$ cat config.mk
export PLATFORM = ihp-sg13g2
export DESIGN_NAME = run_ctrl
export DESIGN_NICKNAME = d
export VERILOG_FILES = /design/src/rtl/run_ctrl_pkg.sv /design/src/rtl/run_ctrl_next_pc.sv /design/src/rtl/run_ctrl.sv
export SDC_FILE = /design/constraint.sdc
export NUM_CORES = 1
export LEC_CHECK = 0
export BUFFER_PORTS_ARGS = -buffer_cell sg13g2_buf_2
export CAP_MARGIN = 10
export CORE_MARGIN = 20
export CORE_UTILIZATION = 46
export DETAILED_ROUTE_END_ITERATION = 7
export GPL_ROUTABILITY_DRIVEN = 0
export GPL_TIMING_DRIVEN = 0
export MAX_ROUTING_LAYER = Metal4
export PLACE_DENSITY = 0.78
export SLEW_MARGIN = 20
export SYNTH_ARGS = -nofsm -noshare
export SYNTH_HDL_FRONTEND = slang
export SYNTH_HIERARCHICAL = 1
export SYNTH_SLANG_ARGS = --single-unit
export TNS_END_PERCENT = 30
$ cat constraint.sdc
create_clock -name clk -period 1.3 [get_ports clk]
set_input_delay 0.13 -clock clk [delete_from_list [all_inputs] [get_ports clk]]
set_output_delay 0.13 -clock clk [all_outputs]
set_load 0.02 [all_outputs]
$ cat src/rtl/run_ctrl_pkg.sv
// Shared types for the program-run controller.
// Latency: n/a (types and constants only).
// Backpressure: n/a.
package run_ctrl_pkg;

    typedef enum logic [1:0] {
        IDLE = 2'd0,
        RUN  = 2'd1,
        DONE = 2'd2,
        TOUT = 2'd3
    } run_state_t;

    // Encoding of the branch_type input.
    localparam logic BR_UNCOND = 1'b0;
    localparam logic BR_COND   = 1'b1;

endpackage

$ cat src/rtl/run_ctrl_next_pc.sv
// Combinational next-PC select for a RUN cycle: hold, branch target or pc+1.
// Latency: purely combinational, zero cycles.
// Backpressure: stall, halt or a watchdog hit hold the PC.
module next_pc
    import run_ctrl_pkg::*;
#(
    parameter int PW = 8
) (
    input  logic [PW-1:0] pc_i,
    input  logic          stall_i,
    input  logic          halt_i,
    input  logic          wd_hit_i,
    input  logic          branch_en_i,
    input  logic          branch_type_i,
    input  logic          cmp0_i,
    input  logic [PW-1:0] branch_target_i,
    output logic [PW-1:0] pc_next_o
);

    logic taken;

    assign taken = branch_en_i & ((branch_type_i == BR_UNCOND) | cmp0_i);

    // Stall, halt and the watchdog all freeze the PC; otherwise branch or step.
    // pc+1 wraps naturally at the PW-bit boundary.
    always_comb begin
        pc_next_o = pc_i + 1'b1;
        if (stall_i || halt_i || wd_hit_i) begin
            pc_next_o = pc_i;
        end else if (taken) begin
            pc_next_o = branch_target_i;
        end
    end

endmodule

$ cat src/rtl/run_ctrl.sv
// Program-run controller: owns the PC, entry-point select, run/done handshake, cycle counter, watchdog.
// Latency: start seen at edge k gives run=1 and pc=base from k+1; halt/timeout flags one edge after the deciding cycle.
// Backpressure: stall holds the PC for a cycle but still counts toward the watchdog.
module run_ctrl
    import run_ctrl_pkg::*;
#(
    parameter int          PW    = 8,
    parameter int          NPROG = 4,
    parameter int          CW    = 16,
    parameter int unsigned WDOG  = (2 ** CW) - 1
) (
    input  logic                                    clk,
    input  logic                                    reset,
    input  logic                                    start,
    input  logic [((NPROG > 1) ? $clog2(NPROG) : 1)-1:0] prog_sel,
    input  logic [NPROG*PW-1:0]                     prog_base,
    input  logic                                    branch_en,
    input  logic                                    branch_type,
    input  logic [7:0]                              cmp,
    input  logic [PW-1:0]                           branch_target,
    input  logic                                    halt,
    input  logic                                    stall,
    output logic [PW-1:0]                           pc,
    output logic                                    run,
    output logic                                    done,
    output logic                                    timeout,
    output logic [CW-1:0]                           cycles
);

    run_state_t    state_q, state_d;
    logic [PW-1:0] pc_q, pc_d;
    logic [CW-1:0] cycles_q, cycles_d;
    logic          run_q, done_q, tout_q;
    logic [PW-1:0] base_sel;
    logic [PW-1:0] pc_step;
    logic          wd_hit;
    logic          unused_cmp_hi;

    // Only the low compare bit steers conditional branches.
    assign unused_cmp_hi = ^cmp[7:1];

    // Watchdog fires in the RUN cycle that would bring the count up to WDOG.
    assign wd_hit = (cycles_q == CW'(WDOG - 1));

    // Entry-point mux; an index beyond NPROG-1 falls back to entry 0.
    always_comb begin
        base_sel = prog_base[PW-1:0];
        for (int unsigned i = 0; i < NPROG; i++) begin
            if (32'(prog_sel) == i) begin
                base_sel = prog_base[i*PW +: PW];
            end
        end
    end

    next_pc #(.PW(PW)) u_next_pc (
        .pc_i            (pc_q),
        .stall_i         (stall),
        .halt_i          (halt),
        .wd_hit_i        (wd_hit),
        .branch_en_i     (branch_en),
        .branch_type_i   (branch_type),
        .cmp0_i          (cmp[0]),
        .branch_target_i (branch_target),
        .pc_next_o       (pc_step)
    );

    // Next-state logic: start handling outside RUN; stall < watchdog, halt > watchdog inside RUN.
    always_comb begin
        state_d  = state_q;
        pc_d     = pc_q;
        cycles_d = cycles_q;
        case (state_q)
            IDLE, DONE, TOUT: begin
                if (start) begin
                    state_d  = RUN;
                    pc_d     = base_sel;
                    cycles_d = '0;
                end
            end
            RUN: begin
                cycles_d = cycles_q + 1'b1;
                pc_d     = pc_step;
                if (stall) begin
                    if (wd_hit) begin
                        state_d = TOUT;
                    end
                end else if (halt) begin
                    state_d = DONE;
                end else if (wd_hit) begin
                    state_d = TOUT;
                end
            end
            default: begin
                state_d = IDLE;
            end
        endcase
    end

    // State, PC, counter and registered status flags; reset clears everything at once.
    always_ff @(posedge clk or negedge reset) begin
        if (!reset) begin
            state_q  <= IDLE;
            pc_q     <= '0;
            cycles_q <= '0;
            run_q    <= 1'b0;
            done_q   <= 1'b0;
            tout_q   <= 1'b0;
        end else begin
            state_q  <= state_d;
            pc_q     <= pc_d;
            cycles_q <= cycles_d;
            run_q    <= (state_d == RUN);
            done_q   <= (state_d == DONE) || (state_d == TOUT);
            tout_q   <= (state_d == TOUT);
        end
    end

    assign pc      = pc_q;
    assign run     = run_q;
    assign done    = done_q;
    assign timeout = tout_q;
    assign cycles  = cycles_q;

endmodule

==> metrics.md <==
| Metric | Value |
|---|---|
| Placed Cells | 324 |
| Post-synthesis cell type count | 32 |
| Hold_sp | stall |
| Post-DP Area | roughly 4400 um2 |
| Metal3 WL | between 3000 and 4000 um |
| Initial antenna violation count | 0 |
| Insertion delay to the later sink of the worst-skew pair | roughly 0.20 ns |
| Max_slew headroom | roughly 90% |
| RSZ-0062 raised after global routing | yes |
| Die width | roughly 130 um |
| Inserted Clock Buffers | 5 |
| CTS tree | built |
| Most common cell after layout, fill and taps aside | buf_2 |
| Final wirelength | 8945 um |
| Mapped Nets | between 200 and 300 |
| Finished Cell Area | ~4700 um2 |
| Starting Density | ~50% |
| Largest net degree at the start of global routing | 9 |
| Worst reg2reg setup slack | -0.05 ns |
| Crit path launch type | flip-flop |
| Primary FF master, synth | dfrbpq_1 |
| Sequential area share after synthesis | a little under two fifths |
| GRT Overall Usage | 10.45% |
| Fin worst setup slack | -0.04917 ns |
| Yosys reg bits | 28 |
| Worst Hold Endpoint | state_q[0] |
| Final HPWL DP | between 7000 and 8000 um |
| Max-fanout violation count | 0 |
| CP startpoint | cycles[10] |
| IO Pins | 84 |
| # rows | 22 |
| Routed wl Metal4 | ~240 um |
| Maximum root-to-sink buffer count | 2 |
| Drt first pass iters | 4 |
| Hold Violations, Final | 0 |
| Cell at the slowest stage of the critical path | and4_2 |
| Pleak | slightly below 200 nW |
| Worst r2r src | cycles[10] |
| R2R depth | 10 |
| VDD IR max | between 8 and 9 mV |
| Hold depth | 3 |
| Wl on Metal2 | between 4000 and 5000 um |
| Worst path required time | 1.37 ns |
| I/O Buffers | 74 |
| Die Ht | 128.3 um |
| Routed len/inst | approximately 26 um |
| CP delay by family, top | simple AND/OR/NAND/NOR gates |
| CORE AREA | between 7000 and 8000 um2 |
| Clock skew | 0.005334 ns |
| WP buf/inv | 4 |
| Crit path DAT | 1.42 ns |
| Min cycle time layout | 1.349 ns |
| Cells after Synth | ~230 |
| Utilization after layout | between 60% and 70% |
| Power Density | roughly 630 nW/um2 |
| First-pass GRT wire length | 13,870 um |
| CP Capture Type | flip-flop |
| R2r endpoint | pc[4] |
| Total grt overflow | 0 |
| Outcome | finished with violations |
| Ant diodes | 0 |
| Post-route insts no fill | approximately 340 |
| Hold slack | around 0.2 ns |
| Area grow syn2layout | 31.36% |
| Routed vias/inst | roughly 6.0 |
| Failing checks | negative setup slack |
| Tap Count | 0 |
| Final Slew Violations | 0 |
| Commonest non-fill, non-tap cells in the layout | buf_2, buf_1, o21ai_1, inv_1, nand2_1 |
| Die area | ~16,000 um2 |
| Min-delay worst type | in2reg |
| CTS Sinks | 28 |
| Final setup fails | 5 |
| # nets final | 400 |
| CTS Hold Bufs | 0 |
| Share of layout cells above drive strength 1 | 32.27% |
| Clock-pin slew on the worst setup and hold paths | approximately 0.05 ns |
| Number of H-tree levels | 2 |
| Netlist Area Pre-Place | 3587 um2 |
| Root buf cell | buf_4 |
| Critical path type | reg2reg |
| Vias | about 2,100 |
| Vias in the first global route | about 2,200 |
| Final period util | 103.8% |
| Worst slew pin tran | roughly 0.25 ns |
| Crit Path Max Fanout | 8 |
| Fmax | between 0.7 and 0.8 GHz |
| DRC Markers | 0 |
| Syn_area_per_cell | between 15 and 20 um2 |
| Ys Warns | 4 |
| Initial DRC Count | approximately 120 |
| Largest stage delay, worst path | around 0.24 ns |
| Cell Chain, Critical Path | and4_2, nand2_2, nor3_2, nor3_2, buf_8, buf_16, buf_16, a221oi_1, inv_1, a22oi_1 |
| Max Cap Viol | 0 |
| Final ANT Viol Nets | 0 |
[layer usage]
| metal | track usage, % | part of all wire (%) |
|---|---|---|
| Metal4 | 0 | 2.6 |
| Metal5 | - | 0 |
| Metal2 | 19.00 | 53 |
| Metal3 | 11.89 | 44 |
[sequential cells by signal (all words and copies together), names as in the netlist]
register,count
done,1
timeout,1
run,1
state_q,1
cycles,16
pc,8
[layout make-up]
cell class | instances | area, um2
Multi-Input combinational cell | 171 | 1938
Buffer | 13 | 199.6
Inverter | 22 | 119.8
Clock buffer | 8 | 94.35
Sequential cell | 28 | 1390
Timing Repair Buffer | 102 | 970.7
Fill cell | 373 | 2593
[worst min-delay path: cells and delay by family]
family | cells | cell delay [ns]
compound gates | 1 | 0.08
buf+inv | 1 | 0.06
simple gates | 1 | 0.05
[where the power goes]
part	internal (mW)	total, mW	switching (mW)
Sequential	1.47	1.65	0.172
Combinational	0.433	0.967	0.535
Clock	0.168	0.346	0.178
[cell families after synthesis]
logic type	count (synthesis)	synth area share, %
multiplexers	10	9.511
AND/OR/NAND/NOR	88	23.47
AO/OA/AOI/OAI	70	19.51
flip-flops	28	38.25
buffers and inverters	35	8.044
XOR/XNOR	3	1.214
[repair_timing]
action                                  CTS  global route
setup buffers                             9             3
gates resized for setup                  22             5
pin swaps                                 9             9
endpoints found under the setup margin   13            11
[synthesized netlist by cell type (3+ instances only)]
cell type  instances  share of area (%)
o21ai_1           27                6.8
nand4_1            7                2.1
nor3_1             3               0.76
inv_1             22                3.3
dfrbpq_1          28                 38
a21oi_1           17                4.3
and2_1             4                1.0
and3_1             5                1.8
and4_1             5                2.0
nor2_1            16                3.2
xor2_1             3                1.2
nand3_1           13                3.3
buf_8              4                2.6
nand2_1           21                4.2
a21o_1             6                2.1
mux4_1             8                8.5
a22oi_1           18                5.4
buf_1              7                1.4
[worst max-delay path by stage]
stage	endpoint	slack (ns)	cells after the start
floorplan	pc[4]	0.03	8
global placement	pc[4]	-0.16	8
detailed placement	pc[4]	-0.38	10
CTS	pc[4]	-0.06	10
global route	pc[4]	-0.11	10
finish	pc[4]	-0.05	10
[through the flow]
stage | setup TNS [ns] | worst slack (ns) | total power [mW]
after floorplan | 0 | 0.02650 | 2.190
after global placement | -0.8488 | -0.1587 | 2.539
final | -0.1193 | -0.04917 | 2.960
after global routing | -0.6612 | -0.1050 | 3.114
after CTS | -0.1110 | -0.05941 | 2.970
after detailed placement | -2.505 | -0.3764 | 2.582
Power figures use the tool's default switching activity.
